===== src/rtl/pic_irq_sequencer.sv =====
// 8-input fixed-priority interrupt sequencer: IRR/ISR tracking, two-pulse INTA
// acknowledge handshake, vector generation and EOI/AEOI handling.
module pic_irq_sequencer #(
    parameter bit INTA_EDGE_SYNC = 1'b1
) (
    input  logic       clk,
    input  logic       rst_n,
    input  logic [7:0] ir,
    input  logic       ltim,
    input  logic       aeoi,
    input  logic [7:0] imr,
    input  logic [4:0] vec_base,
    input  logic       inta_n,
    input  logic       eoi_valid,
    input  logic       eoi_specific,
    input  logic [2:0] eoi_level,
    output logic       int_out,
    output logic       vec_valid,
    output logic [7:0] vec,
    output logic [7:0] irr,
    output logic [7:0] isr
);

    typedef enum logic [1:0] {IDLE, ACK1, VEC} state_t;

    state_t     state_q, state_d;
    logic [7:0] ir_d_q;
    logic [7:0] irr_q, irr_d;
    logic [7:0] isr_q, isr_d;
    logic       int_out_q, int_out_d;
    logic       vec_valid_q, vec_valid_d;
    logic [7:0] vec_q, vec_d;
    logic [2:0] cur_q, cur_d;
    logic       spur_q, spur_d;
    logic       inta_prev_q;
    logic       inta_smp;
    logic       inta_fall;

    // Returns 8 when no bit is set, so "index < low_idx(x)" is true for an empty x.
    function automatic logic [3:0] low_idx(input logic [7:0] v);
        logic [3:0] r;
        r = 4'd8;
        for (int i = 7; i >= 0; i--) begin
            if (v[i]) r = 4'(i);
        end
        return r;
    endfunction

    generate
        if (INTA_EDGE_SYNC) begin : g_sync
            logic sync1_q, sync2_q;
            always_ff @(posedge clk or negedge rst_n) begin
                if (!rst_n) begin
                    sync1_q <= 1'b1;
                    sync2_q <= 1'b1;
                end else begin
                    sync1_q <= inta_n;
                    sync2_q <= sync1_q;
                end
            end
            assign inta_smp = sync2_q;
        end else begin : g_nosync
            assign inta_smp = inta_n;
        end
    endgenerate

    assign inta_fall = inta_prev_q & ~inta_smp;

    logic [7:0] cand;
    logic [3:0] win_idx;
    logic [3:0] isr_low;
    logic [7:0] isr_set, isr_clr, irr_clr;

    always_comb begin
        cand        = irr_q & ~imr;
        win_idx     = low_idx(cand);
        isr_low     = low_idx(isr_q);
        state_d     = state_q;
        cur_d       = cur_q;
        spur_d      = spur_q;
        isr_set     = 8'h00;
        isr_clr     = 8'h00;
        irr_clr     = 8'h00;
        vec_valid_d = 1'b0;
        vec_d       = vec_q;

        case (state_q)
            IDLE: begin
                if (inta_fall) begin
                    state_d = ACK1;
                    // A request that vanished since int_out was raised is treated as spurious.
                    if (int_out_q && (cand != 8'h00)) begin
                        cur_d                 = win_idx[2:0];
                        spur_d                = 1'b0;
                        isr_set[win_idx[2:0]] = 1'b1;
                        irr_clr[win_idx[2:0]] = 1'b1;
                    end else begin
                        cur_d  = 3'd7;
                        spur_d = 1'b1;
                    end
                end
            end
            ACK1: begin
                if (inta_fall) state_d = VEC;
            end
            VEC: begin
                state_d     = IDLE;
                vec_valid_d = 1'b1;
                vec_d       = {vec_base, cur_q};
                if (aeoi && !spur_q) isr_clr[cur_q] = 1'b1;
            end
            default: state_d = IDLE;
        endcase

        if (eoi_valid) begin
            if (eoi_specific)           isr_clr[eoi_level]    = 1'b1;
            else if (isr_q != 8'h00)    isr_clr[isr_low[2:0]] = 1'b1;
        end

        irr_d = (ltim ? ir : (irr_q | (ir & ~ir_d_q))) & ~irr_clr;
        // Set beats clear on the same bit.
        isr_d = (isr_q & ~isr_clr) | isr_set;

        int_out_d = (cand != 8'h00) && (state_q == IDLE) && (state_d == IDLE)
                    && (win_idx < isr_low);
    end

    always_ff @(posedge clk or negedge rst_n) begin
        if (!rst_n) begin
            state_q     <= IDLE;
            ir_d_q      <= 8'h00;
            irr_q       <= 8'h00;
            isr_q       <= 8'h00;
            int_out_q   <= 1'b0;
            vec_valid_q <= 1'b0;
            vec_q       <= 8'h00;
            cur_q       <= 3'd0;
            spur_q      <= 1'b0;
            inta_prev_q <= 1'b1;
        end else begin
            state_q     <= state_d;
            ir_d_q      <= ir;
            irr_q       <= irr_d;
            isr_q       <= isr_d;
            int_out_q   <= int_out_d;
            vec_valid_q <= vec_valid_d;
            vec_q       <= vec_d;
            cur_q       <= cur_d;
            spur_q      <= spur_d;
            inta_prev_q <= inta_smp;
        end
    end

    assign int_out   = int_out_q;
    assign vec_valid = vec_valid_q;
    assign vec       = vec_q;
    assign irr       = irr_q;
    assign isr       = isr_q;

endmodule


===== config.mk =====
export PLATFORM = asap7
export DESIGN_NAME = pic_irq_sequencer
export DESIGN_NICKNAME = d
export VERILOG_FILES = /design/src/rtl/pic_irq_sequencer.sv
export SDC_FILE = /design/constraint.sdc
export NUM_CORES = 1
export LEC_CHECK = 0
export ABC_AREA = 1
export BUFFER_PORTS_ARGS = -buffer_cell BUFx3_ASAP7_75t_R
export CAP_MARGIN = 10
export CORE_AREA = 1 1 8.9 9.1
export CORNER = TC
export DETAILED_ROUTE_END_ITERATION = 7
export DIE_AREA = 0 0 9.9 10.1
export PLACE_DENSITY_LB_ADDON = 0.15
export SYNTH_ARGS = -nofsm -noshare
export SYNTH_HDL_FRONTEND = slang
export SYNTH_SLANG_ARGS = --single-unit

===== constraint.sdc =====
# times in ps, capacitances in fF
create_clock -name clk -period 350 [get_ports clk]
set_input_delay 17.5 -clock clk [delete_from_list [all_inputs] [get_ports clk]]
set_output_delay 17.5 -clock clk [all_outputs]
set_load 0.5 [all_outputs]

Yosys cells after proc, flatten, opt, wreduce, memory -nomap -nowiden
Cells that the tools add are included.
{ "word_totals": {"register_bits": 43, "in_bits": 31} }
{ "op_classes": {"magnitude_cmp": 9, "eq_ne": 2, "muxes": 39, "bitwise": 14, "n_reduce_logical": 15} }
{ "op_table": {"columns": ["op", "n"], "rows": [
  ["$mux 8", 9],
  ["$mux 4", 16],
  ["$and 8x8->8", 4],
  ["$not 8->8", 4],
  ["$or 8x8->8", 4],
  ["$lt 3x4->1 const B", 4],
  ["$reduce_bool 8->1", 2],
  ["$demux 1 s3", 4],
  ["$ge 3x1->1 const B", 4],
  ["$logic_and 1x1->1", 9],
  ["$mux 1", 6],
  ["$logic_not 2->1", 2],
  ["$lt 4x4->1", 1],
  ["$mux 2", 2],
  ["$pmux 2 s2", 1],
  ["$mux 3", 1],
  ["$eq 2x1->1 const B", 1],
  ["$eq 2x2->1 const B", 1],
  ["$reduce_and 2->1", 1],
  ["$and 1x1->1", 1],
  ["$logic_not 1->1", 1],
  ["$not 1->1", 1]
]} }

Logic depth before layout (Yosys ltp)
Gate-level depths: netlist of run 1.
{ "depth": {"depth_word": 19, "mapped_depth": 9, "ltp_nobuf": 9} }

Worst setup path before layout of run 1
OpenSTA, ideal clock, no wires.
{ "synth_path": {"kind": "register to register", "startpoint": "reg irr_q[2], in the netlist irr[2]", "endpoint": "reg irr_q[5], in the netlist irr[5]", "setup_time_ps": 18.6, "arrival_ps": 225.2, "required_time_ps": 331.4, "path_slack_ps": 106.2, "stages_incl_launch_ff": 9, "path_cell_list": "DFFASRHQNx1 > NOR2x1 > NOR2x1 > NAND2x2 > INVx2 > NAND2x1 > NOR2x1 > NAND3x1 > AND2x4"} }
{ "synth_between": {"elab_chain_len": 13} }
{ "synth_lines": {"columns": ["item", "line", "text"], "rows": [
  ["from (decl)", "28", "logic [7:0] irr_q, irr_d;"],
  ["from (signal assigned)", "143", "irr_q <= irr_d;"],
  ["$and 8x8->8 (*)", "75", "cand = irr_q & ~imr;"],
  ["$mux 4 (3 in series)", "44", "if (v[i]) r = 4'(i);"],
  ["$lt 3x4->1 (implied by the code) / $ge 3x1->1 (equally long branches)", "96", "irr_clr[win_idx[2:0]] = 1'b1;"],
  ["$logic_and 1x1->1 (implied by the code)", "96", null],
  ["$mux 1 (implied by the code)", "96", null],
  ["$demux 1 s3", "96", null],
  ["$mux 8 (*)", "92", "if (int_out_q && (cand != 8'h00)) begin"],
  ["$mux 8 (*)", "89", "if (inta_fall) begin"],
  ["$mux 8 (*)", "87", "case (state_q)"],
  ["$not 8->8 (*)", "120", "irr_d = (ltim ? ir : (irr_q | (ir & ~ir_d_q))) & ~irr_clr;"],
  ["$and 8x8->8 (*)", "120", null],
  ["via irr_d[5]", "28", null]
]} }
The timed path passes the listed nets; every way through them passes the cells marked *.
A chain may end at the register's enable or synchronous reset.

Final worst setup path of run 1
{ "layout_path": {"startpoint": "reg irr_q[7], in the netlist irr[7]", "endpoint": "reg irr_q[6], in the netlist irr[6]"} }
{ "layout_between": {"elab_chain_len": 18} }
{ "layout_lines": {"columns": ["item", "line"], "rows": [
  ["$and 8x8->8 (*)", "75"],
  ["$mux 4 (8 in series)", "44"],
  ["$lt 3x4->1 (implied by the code) / $ge 3x1->1 (equally long branches)", "96"],
  ["$logic_and 1x1->1 (implied by the code)", "96"],
  ["$mux 1 (implied by the code)", "96"],
  ["$demux 1 s3", "96"],
  ["$mux 8 (*)", "92"],
  ["$mux 8 (*)", "89"],
  ["$mux 8 (*)", "87"],
  ["$not 8->8 (*)", "120"],
  ["$and 8x8->8 (*)", "120"],
  ["via irr_d[6]", "28"]
]} }
Marks and branches as above.

==> metrics.md, run 1 <==
| Metric | Value |
|---|---|
| Status | `finished, final reports clean` |
| Hold_ws | `3.31 ps` |
| DR vias/cell | `5.86` |
| Vias in the first global route | `2,660` |
| Root Buffer | `BUFx2` |
| Lkg Pwr | `0.0339 uW` |
| RSZ-0062 raised after global routing | `no` |
| Pre-CTS setup slack | `90.3 ps` |
| Cells after Synth | `259` |
| Post-route setup TNS | `0 ps` |
| Fin. Hold Viols | `0` |
| Largest net degree at the start of global routing | `41` |
| Kind of critical path | `reg2reg` |
| Clk Latency, worst-skew pair | `55 ps` |
| # H-tree levels | `2` |
| Longest Clk Path Bufs | `2` |
| Synth cell types | `30` |
| Top cell type's share of synthesized area | `45.7%` |
| DIE HEIGHT | `10.1 microns` |
| Critical path peak fanout | `8` |
| Nets | `437` |
| Worst reg-to-reg setup slack | `80 ps` |
| Initial Utilization | `58.1%` |
| Post-Syn Area | `35.6 sq um` |
| Crit. End Element | `flop` |
| Max_cap viols | `0` |
| PwrDens | `11,100 nW/um^2` |
| Seq/Total Area, Yosys | `45.7%` |
| Post-synthesis average cell area | `0.138 sq um` |
| CTS tree | `done` |
| Total Wirelength | `710 microns` |
| Top FF cell, synth | `DFFASRHQNx1` |
| Dpl hpwl | `531 microns` |
| GR M3 Demand/Resource | `20.2%` |
| Clock Skew | `5.84 ps` |
| Clk sinks | `43` |
| CTS Buf Count | `5` |
| Min-delay worst type | `in2reg` |
| Slew headroom | `45.4%` |
| Mean routed wirelength per cell | `1.53 microns` |
| Crit path DAT | `308 ps` |
| Initial DRC count | `22` |
| Layout cell share with drive strength beyond 1 | `36.9%` |
| GR Util M4 | `3.33%` |
| Hold Crit Start | `eoi_valid` |
| Worst-case reg-to-reg path depth | `8` |
| Fmax | `3710 MHz` |
| Cell accounting for the most synthesized area | `DFFASRHQNx1` |
| Final period utilization | `77.1%` |
| GRT Overall Usage | `9.19%` |
| Worst IR Drop VDD | `3270 uV` |
| CP startpoint kind | `flop` |
| Worst R2R Start | `irr[7]` |
| Die footprint | `100 sq um` |
| CP required | `388 ps` |
| N_diodes | `0` |
| Max-slew violation count | `0` |
| Synth Register Bits | `43` |
| Cell row count | `29` |
| Filler cells | `302` |
| DRC | `0` |
| Placement Cell Area | `43.9 sq um` |
| Drt first pass iters | `4` |
| Remaining antenna violation count after routing | `0` |
| Hold Path Stages | `4` |
| Via count | `2,723` |
| Final setup margin | `80.2 ps` |
| Gpl congestion | `0.563` |
| CTS clk-pin slew, worst paths | `39 ps` |
| Total gr overflow | `0` |
| Syn. warnings | `1` |
| Final setup fails | `0` |
| First-pass GRT wire length | `1.18 mm` |
| Minimum period implied by the final worst setup slack | `270 ps` |
| R2r endpoint | `irr[6]` |
| Area grow syn2layout | `34.3%` |
| M2 Use GR | `18.5%` |
| Input/output buffers | `56` |
| Least-Margin Pin Slew | `175 ps` |
| Post-synth ARST share | `100%` |
| CORE AREA | `61.3 sq um` |
| # IOs | `57` |
| Synth top area cells | `DFFASRHQNx1, NOR2x1, OAI21x1` |
| Final standard cell area without fillers | `47.9 sq um` |
| GR peak layer | `M3` |
| Chip width | `9.90 microns` |
| Hold Path End | `isr[2]` |
| Tot Pwr | `532 uW` |
worst max-delay path, stage by stage, from the launching register on:
cell and delay [ps]:
DFFASRHQNx1 78, NOR2x2 17, INVx1 12, OAI21x1 15, AOI21x1 12, OAI21x1 29
NAND2x2 34, NAND2x1 30, AND2x4 24
layout make-up:
| type | count | area (sq um) | area share, % |
|---|---|---|---|
| multi-input combinational | 160 | 16.6 | 34.8 |
| inverter | 51 | 2.35 | 4.90 |
| clock inverter | 1 | 0.0875 | 0.183 |
| tie | 43 | 1.88 | 3.93 |
| clock buffer | 7 | 0.642 | 1.34 |
| sequential | 43 | 16.3 | 34.1 |
| timing repair buffer | 102 | 8.28 | 17.3 |
| tap | 58 | 1.69 | 3.53 |
registers in the layout (all words and copies together), names as in the netlist:
register / count
ir_d_q: 8
spur_q: 1
inta_prev_q: 1
g_sync.sync1_q: 1
g_sync.sync2_q: 1
state_q: 2
isr: 8
irr: 8
vec: 8
int_out: 1
vec_valid: 1
cur_q: 3
per-layer routing:
metal	vias up	wire length, microns
M7	-	0
M6	0	0
M5	0	27
M4	34	80
M3	177	373
M2	1432	228
M1	1080	-
worst max path at each step:
stage                   to  depth (start not counted)  startpoint
floorplan           irr[5]                          8      irr[2]
global placement    irr[5]                          8      irr[2]
detailed placement  irr[6]                          8      irr[7]
CTS                 irr[6]                          8      irr[7]
global route        irr[5]                          8      irr[3]
finish              irr[6]                          8      irr[7]
per-stage QoR:
stage,utilization (%),instances
floorplan,-,301
global placement,71.7,413
detailed placement,71.7,413
CTS,78.1,465
global route,78.1,465
finish,78.1,465
synthesized netlist by cell type, types with 2 or more instances:
cell,number
OA21x2,10
OAI21x1,18
NAND3x1,4
OR4x1,2
OR3x1,4
AOI22x1,3
NAND2x2,3
AND4x1,3
OAI22x1,3
INVx1,46
NAND2x1,17
INVx2,3
AND3x1,5
AND2x2,12
DFFASRHQNx1,43
AOI21x1,17
AO21x1,23
BUFx2,3
NOR2x1,24
AND2x4,5
OR2x2,2
cell usage in the layout, fill, tap and decap left out, types with 4 or more instances in the layout:
| cell | Yosys | final |
|---|---|---|
| AND2x4 | 5 | 5 |
| NOR2x1 | 24 | 24 |
| AND2x2 | 12 | 12 |
| AO21x1 | 23 | 23 |
| NAND2x1 | 17 | 17 |
| TIEHIx1 | 1 | 43 |
| OR3x1 | 4 | 4 |
| BUFx2 | 3 | 50 |
| OAI21x1 | 18 | 18 |
| BUFx3 | 1 | 58 |
| INVx1 | 46 | 46 |
| AOI21x1 | 17 | 17 |
| NAND3x1 | 4 | 4 |
| DFFASRHQNx1 | 43 | 43 |
| AND3x1 | 5 | 5 |
| OA21x2 | 10 | 10 |
repair_timing:
| action | 4_1_cts | 5_1_grt |
|---|---|---|
| hold buffers | 44 | 0 |
| gates resized for setup | 0 | 0 |
| hold endpoints to repair | 64 | 0 |
| endpoints found under the setup margin | 0 | 0 |
| setup buffers | 0 | 0 |
kinds of logic (layout without fill, tap and decap cells):
logic type	count (synthesis)	count (layout)	share of synthesized area, %
compound gates	75	75	22.7
other cells	1	43	0.123
buf+inv	55	161	7.45
flops	43	43	45.7
simple gates	85	85	23.9
power breakdown:
group          leakage [uW]  switching, uW  internal [uW]  total, uW
Sequential          0.00743           33.6            172        206
Clock              0.000819           46.4           30.7       77.1
Combinational        0.0257            125            124        249
Total                0.0339            205            327        532
Note: power is estimated with default switching activity, not from simulation.
==> run 2, diff against run 1 <==
--- a/config.mk
+++ b/config.mk
@@ -5,13 +5,13 @@
 export SDC_FILE = /design/constraint.sdc
 export NUM_CORES = 1
 export LEC_CHECK = 0
-export ABC_AREA = 1
+export ABC_AREA = 0
 export BUFFER_PORTS_ARGS = -buffer_cell BUFx3_ASAP7_75t_R
 export CAP_MARGIN = 10
-export CORE_AREA = 1 1 8.9 9.1
+export CORE_AREA = 1 1 8.8 9
 export CORNER = TC
 export DETAILED_ROUTE_END_ITERATION = 7
-export DIE_AREA = 0 0 9.9 10.1
+export DIE_AREA = 0 0 9.8 10
 export PLACE_DENSITY_LB_ADDON = 0.15
 export SYNTH_ARGS = -nofsm -noshare
 export SYNTH_HDL_FRONTEND = slang
==> constraint.sdc (replaced) <==
# times in ps, capacitances in fF
create_clock -name clk -period 250 [get_ports clk]
set_input_delay 12.5 -clock clk [delete_from_list [all_inputs] [get_ports clk]]
set_output_delay 12.5 -clock clk [all_outputs]
set_load 0.5 [all_outputs]
==> metrics.md, run 2 <==
| Metric | Value |
|---|---|
| Status | `complete, but fails checks` |
| Failing checks | `setup timing` |
| Cell accounting for the most synthesized area | `DFFASRHQNx1` |
| # H-tree levels | `2` |
| Largest net degree at the start of global routing | `41` |
| Longest Clk Path Bufs | `2` |
| # IOs | `57` |
| Slowest Stage Delay on Critical Path | `71 ps` |
| Total gr overflow | `0` |
| Dpl hpwl | `521 microns` |
| Mean routed wirelength per cell | `1.55 microns` |
| Synth cell types | `28` |
| Critical Path Stages | `6` |
| Fmax | `3850 MHz` |
| Syn. warnings | `1` |
| Final setup fails | `7` |
| Top Family by Delay on Critical Path | `compound AO/OA/AOI/OAI gates` |
| DIE HEIGHT | `10 microns` |
| Top FF cell, synth | `DFFASRHQNx1` |
| Seq/Total Area, Yosys | `50.1%` |
| GRT Overall Usage | `9.80%` |
| Remaining antenna violation count after routing | `0` |
| Clk sinks | `43` |
| Final standard cell area without fillers | `48.9 sq um` |
| DRC | `0` |
| Post-synthesis average cell area | `0.142 sq um` |
| Layout cell share with drive strength beyond 1 | `49.2%` |
| CP bufs+invs | `0` |
| CTS Buf Count | `5` |
| PwrDens | `15,700 nW/um^2` |
| N_diodes | `0` |
| Cell Count, Final, Fillers Out | `485` |
| Chip width | `9.80 microns` |
| CP startpoint kind | `flop` |
| Post-synth ARST share | `100%` |
| Hold Crit Start | `eoi_level[2]` |
| Fin. Hold Viols | `0` |
| Internal power | `489 uW` |
| Lkg Pwr | `0.0379 uW` |
| Final period utilization | `104%` |
| Top post-synthesis cells by count | `DFFASRHQNx1, INVx1, OA21x2, NOR2x1, AO21x1` |
| Clock power share | `13.3%` |
| Top cell type's share of synthesized area | `50.1%` |
| Cells after Synth | `229` |
| Minimum period implied by the final worst setup slack | `260 ps` |
| Worst IR Drop VDD | `3560 uV` |
| CP Cell Sequence | `OR2x2 > OA211x2 > AOI22x1 > AND2x2 > MAJx2 > OA211x2` |
| Slew headroom | `43.9%` |
| Kind of critical path | `reg2reg` |
| Final setup margin | `-9.83 ps` |
| GR peak layer | `M2` |
| First-pass GRT wire length | `1.23 mm` |
| Crit path top cell by count | `OA211x2` |
| Worst R2R Start | `irr[0]` |
| Vias in the first global route | `2,775` |
| Root Buffer | `BUFx2` |
| Worst reg-to-reg setup slack | `-10 ps` |
| M2 Use GR | `20.4%` |
| Clock Skew | `6.98 ps` |
| Nets | `457` |
| Most common cell after layout, fill and taps aside | `BUFx3` |
| Crit path DAT | `301 ps` |
| Input/output buffers | `56` |
| Critical path peak fanout | `4` |
| Synth Register Bits | `43` |
| Min-delay worst type | `in2reg` |
| Max_cap viols | `0` |
| Crit. End Element | `flop` |
| Max-slew violation count | `0` |
| Net Sw Power | `277 uW` |
| Initial DRC count | `52` |
| Post-Syn Area | `32.5 sq um` |
| Most frequent cell after synthesis | `DFFASRHQNx1` |
| Reg power frac | `36.4%` |
| Synth top area cells | `DFFASRHQNx1, OA21x2, INVx1` |
| GR M3 Demand/Resource | `20.3%` |
| R2r endpoint | `int_out` |
| Logic gate share of total power | `50.3%` |
| Sw frac | `36.1%` |
| Total Wirelength | `751 microns` |
| Via count | `2,846` |
| RSZ-0062 raised after global routing | `yes` |
| Hold Path Stages | `4` |
| Gpl congestion | `0.604` |
| GR Util M4 | `3.12%` |
| Pre-CTS setup slack | `1.60 ps` |
| CORE AREA | `60.5 sq um` |
| DR vias/cell | `5.87` |
| Cell row count | `29` |
| Drt first pass iters | `3` |
| Placed insts | `408` |
| Area grow syn2layout | `50.3%` |
| Die footprint | `98.0 sq um` |
| Max stage delay cell, worst path | `DFFASRHQNx1` |
| Placement Cell Area | `42.9 sq um` |
| Initial Utilization | `53.8%` |
| Least-Margin Pin Slew | `180 ps` |
| CTS clk-pin slew, worst paths | `44 ps` |
| Most frequent cells in the layout | `BUFx3, BUFx2, DFFASRHQNx1, TIEHIx1, INVx1` |
| Hold Path End | `isr[7]` |
| Clk Latency, worst-skew pair | `58 ps` |
| Worst-case reg-to-reg path depth | `6` |
| CTS tree | `done` |
| CP required | `291 ps` |
## run 2: through the flow
stage	setup TNS [ps]	util [%]	power, uW	hold slack (ps)
CTS	-2.51	80.4	762	0.540
global placement	0	71.0	631	16.5
global route	-91.1	80.8	794	1.28
detailed placement	0	71.0	635	16.9
finish	-29.0	80.8	766	2.40
floorplan	-149	-	497	-14.2
## run 2: logic make-up (layout without fill, tap and decap cells)
family	after synthesis	after routing	synth area share [%]
compound gates	70	70	23.3
xor+xnor	1	1	0.493
flops	43	43	50.1
other cells	1	43	0.135
buf+inv	48	204	7.35
fa+ha+maj	1	1	0.404
simple gates	65	65	18.2
## run 2: timing repair
action                     in CTS  in global routing
cloned                          0                  0
pin swaps                       6                  4
setup endpoints to repair       9                 11
hold endpoints to repair       74                  1
resized for setup               3                  0
setup buffers                   4                  2
hold buffers                   62                  1
## run 2: final cells by class
cell class / count / area (sq um)
Sequential cell: 43 / 16.3
Clock buffer: 5 / 0.365
Timing Repair Buffer: 152 / 12.4
Multi-Input combinational cell: 137 / 13.9
Inverter: 44 / 1.95
Fill cell: 281 / 11.6
Clock inverter: 3 / 0.292
Tie cell: 43 / 1.88
Tap cell: 58 / 1.69
## run 2: worst reg2reg max path, delay by kind of cell (launching register included)
kind | cells | stage delay [ps]
adder cells (fa/ha/maj) | 1 | 22
flip-flops | 1 | 71
AO/OA/AOI/OAI | 3 | 89
AND/OR/NAND/NOR | 2 | 62
## run 2: worst max-delay path by stage
stage / from / end
after global routing: irr[0] / int_out
after CTS: isr[1] / isr[5]
final: irr[0] / int_out
after global placement: isr[1] / isr[5]
after floorplan: state_q[1] / isr[7]
after detailed placement: irr[0] / isr[4]
## run 2: routing by layer
metal / routed length [microns] / vias to the layer above
M1: - / 1122
M2: 264 / 1508
M7: 0 / -
M5: 37 / 0
M3: 374 / 174
M6: 0 / 0
M4: 75 / 42
## run 2: power by group through the flow
stage          logic [uW]  clock network, uW  registers, uW
2_1_floorplan         206                  0            291
3_3_place_gp          348                  0            283
3_5_place_dp          350                  0            285
4_1_cts               381                103            278
5_1_grt               404                108            282
6_report              386                102            279
==> run 3, diff against run 2 <==
--- a/config.mk
+++ b/config.mk
@@ -8,10 +8,10 @@
 export ABC_AREA = 0
 export BUFFER_PORTS_ARGS = -buffer_cell BUFx3_ASAP7_75t_R
 export CAP_MARGIN = 10
-export CORE_AREA = 1 1 8.8 9
+export CORE_AREA = 1 1 7.4 10.8
 export CORNER = TC
 export DETAILED_ROUTE_END_ITERATION = 7
-export DIE_AREA = 0 0 9.8 10
+export DIE_AREA = 0 0 8.4 11.8
 export PLACE_DENSITY_LB_ADDON = 0.15
 export SYNTH_ARGS = -nofsm -noshare
 export SYNTH_HDL_FRONTEND = slang
==> metrics.md, run 3 (synthesis gave the netlist of run 2 again) <==
| Metric | Value |
|---|---|
| Max stage delay cell, worst path | `DFFASRHQNx1` |
| Chip width | `8.40 microns` |
| Root Buffer | `BUFx2` |
| Mean routed wirelength per cell | `1.51 microns` |
| Input/output buffers | `56` |
| Total gr overflow | `0` |
| Failing checks | `setup timing` |
| RSZ-0062 raised after global routing | `yes` |
| CTS tree | `done` |
| Hold Crit Start | `ltim` |
| Placement Cell Area | `43.5 sq um` |
| Placed insts | `423` |
| Critical path peak fanout | `6` |
| Fmax | `3970 MHz` |
| Crit. End Element | `flop` |
| Clock Skew | `5.57 ps` |
| Max_cap viols | `0` |
| Cell Count, Final, Fillers Out | `483` |
| Kind of critical path | `reg2reg` |
| Post-route setup TNS | `-3.34 ps` |
| # H-tree levels | `2` |
| Layout cell share with drive strength beyond 1 | `46.7%` |
| GRT Overall Usage | `9.51%` |
| Min-delay worst type | `in2reg` |
| CP Cell Sequence | `OR2x2 > BUFx3 > OA21x2 > NAND2x1 > OR3x1 > OR2x2 > OA21x2` |
| Status | `complete, but fails checks` |
| Slew headroom | `52.8%` |
| Drt first pass iters | `3` |
| DR vias/cell | `5.67` |
| Die footprint | `99.1 sq um` |
| Worst Setup SP | `irr[0]` |
| Max-slew violation count | `0` |
| Slowest Stage Delay on Critical Path | `67 ps` |
| Area grow syn2layout | `47.8%` |
| Nets | `443` |
| N_diodes | `0` |
| Top Family by Delay on Critical Path | `simple AND/OR/NAND/NOR gates` |
| Fin. Hold Viols | `0` |
| Final setup margin | `-1.71 ps` |
| Via count | `2,740` |
| Final Util | `77.6%` |
| Vias in the first global route | `2,785` |
| CP bufs+invs | `1` |
| CTS Buf Count | `5` |
| Remaining antenna violation count after routing | `0` |
| Initial DRC count | `25` |
| Least-Margin Pin Slew | `151 ps` |
| Cell row count | `36` |
| Worst IR Drop VDD | `3640 uV` |
| Clk Latency, worst-skew pair | `54 ps` |
| Tot Pwr | `735 uW` |
| Initial Utilization | `52.5%` |
| Clk sinks | `43` |
| Largest net degree at the start of global routing | `35` |
| CORE AREA | `61.9 sq um` |
| Lkg Pwr | `0.0363 uW` |
| Most common cell after layout, fill and taps aside | `BUFx3` |
| Dpl hpwl | `545 microns` |
| Final standard cell area without fillers | `48.0 sq um` |
| First-pass GRT wire length | `1.18 mm` |
| CTS clk-pin slew, worst paths | `38 ps` |
| Total Wirelength | `730 microns` |
| Gpl congestion | `0.570` |
| Most frequent cells in the layout | `BUFx3, BUFx2, DFFASRHQNx1, TIEHIx1, INVx1` |
| CP startpoint kind | `flop` |
| Minimum period implied by the final worst setup slack | `252 ps` |
| DIE HEIGHT | `11.8 microns` |
| Final period utilization | `101%` |
| Crit path DAT | `291 ps` |
| DRC | `0` |
| Worst R2R Start | `irr[0]` |
| Final setup fails | `2` |
| # IOs | `57` |
| Longest Clk Path Bufs | `2` |
| PwrDens | `15,300 nW/um^2` |
| CP required | `290 ps` |
## run 3: timing repair
action | in CTS | in global routing
gates resized for setup | 0 | 1
endpoints found under the setup margin | 4 | 12
endpoints found under the hold margin | 65 | 8
hold buffers | 45 | 7
setup buffers | 0 | 2
cloned | 0 | 0
pin swaps | 2 | 3
## run 3: path summary, 6_finish.rpt
| check | to | slack, ps | cells past startpoint |
|---|---|---|---|
| worst max-delay path | irr[6] | -2 | 7 |
| worst min-delay path | irr[7] | 3 | 3 |
| worst max register to register | irr[6] | -2 | 7 |
| worst min register to register | g_sync.sync2_q | 46 | 1 |
| max in group asynchronous | g_sync.sync1_q | 132 | 5 |
| min in group asynchronous | irr[7] | 9 | 5 |
## run 3: final cells by class
type                            instances  area, sq um
Tie cell                               43         1.88
Sequential cell                        43         16.3
Fill cell                             312         13.9
Tap cell                               72         2.10
Multi-Input combinational cell        137         13.9
Clock buffer                            5        0.365
Inverter                               44         1.95
Timing Repair Buffer                  138         11.5
Clock inverter                          1       0.0875
## run 3: routing by layer
layer | vias up | track usage, % | routed length (microns)
M1 | 1092 | - | -
M2 | 1456 | 16.4 | 218
M3 | 156 | 22.8 | 410
M4 | 36 | 3.47 | 70
M5 | 0 | 3.29 | 30
M6 | 0 | 0 | 0
M7 | - | 0 | 0
## run 3: where the power goes
part	leakage (uW)	internal (uW)	switching, uW
sequential	0.00750	241	37.4
clock	0.000443	22.6	63.1
combinational	0.0284	212	159
## run 3: worst reg2reg max path, stage by stage (launching register included)
cell	delay, ps
DFFASRHQNx1	67
OR2x2	30
BUFx3	21
OA21x2	20
NAND2x1	27
OR3x1	27
OR2x2	24
OA21x2	22
## run 3: per-stage QoR
step | hold WS [ps] | worst slack (ps)
2_1_floorplan | -14.2 | -20.9
3_3_place_gp | 16.5 | 5.47
3_5_place_dp | 16.8 | 3.08
4_1_cts | 0.448 | -2.81
5_1_grt | 0.319 | -7.28
6_report | 3.12 | -1.71
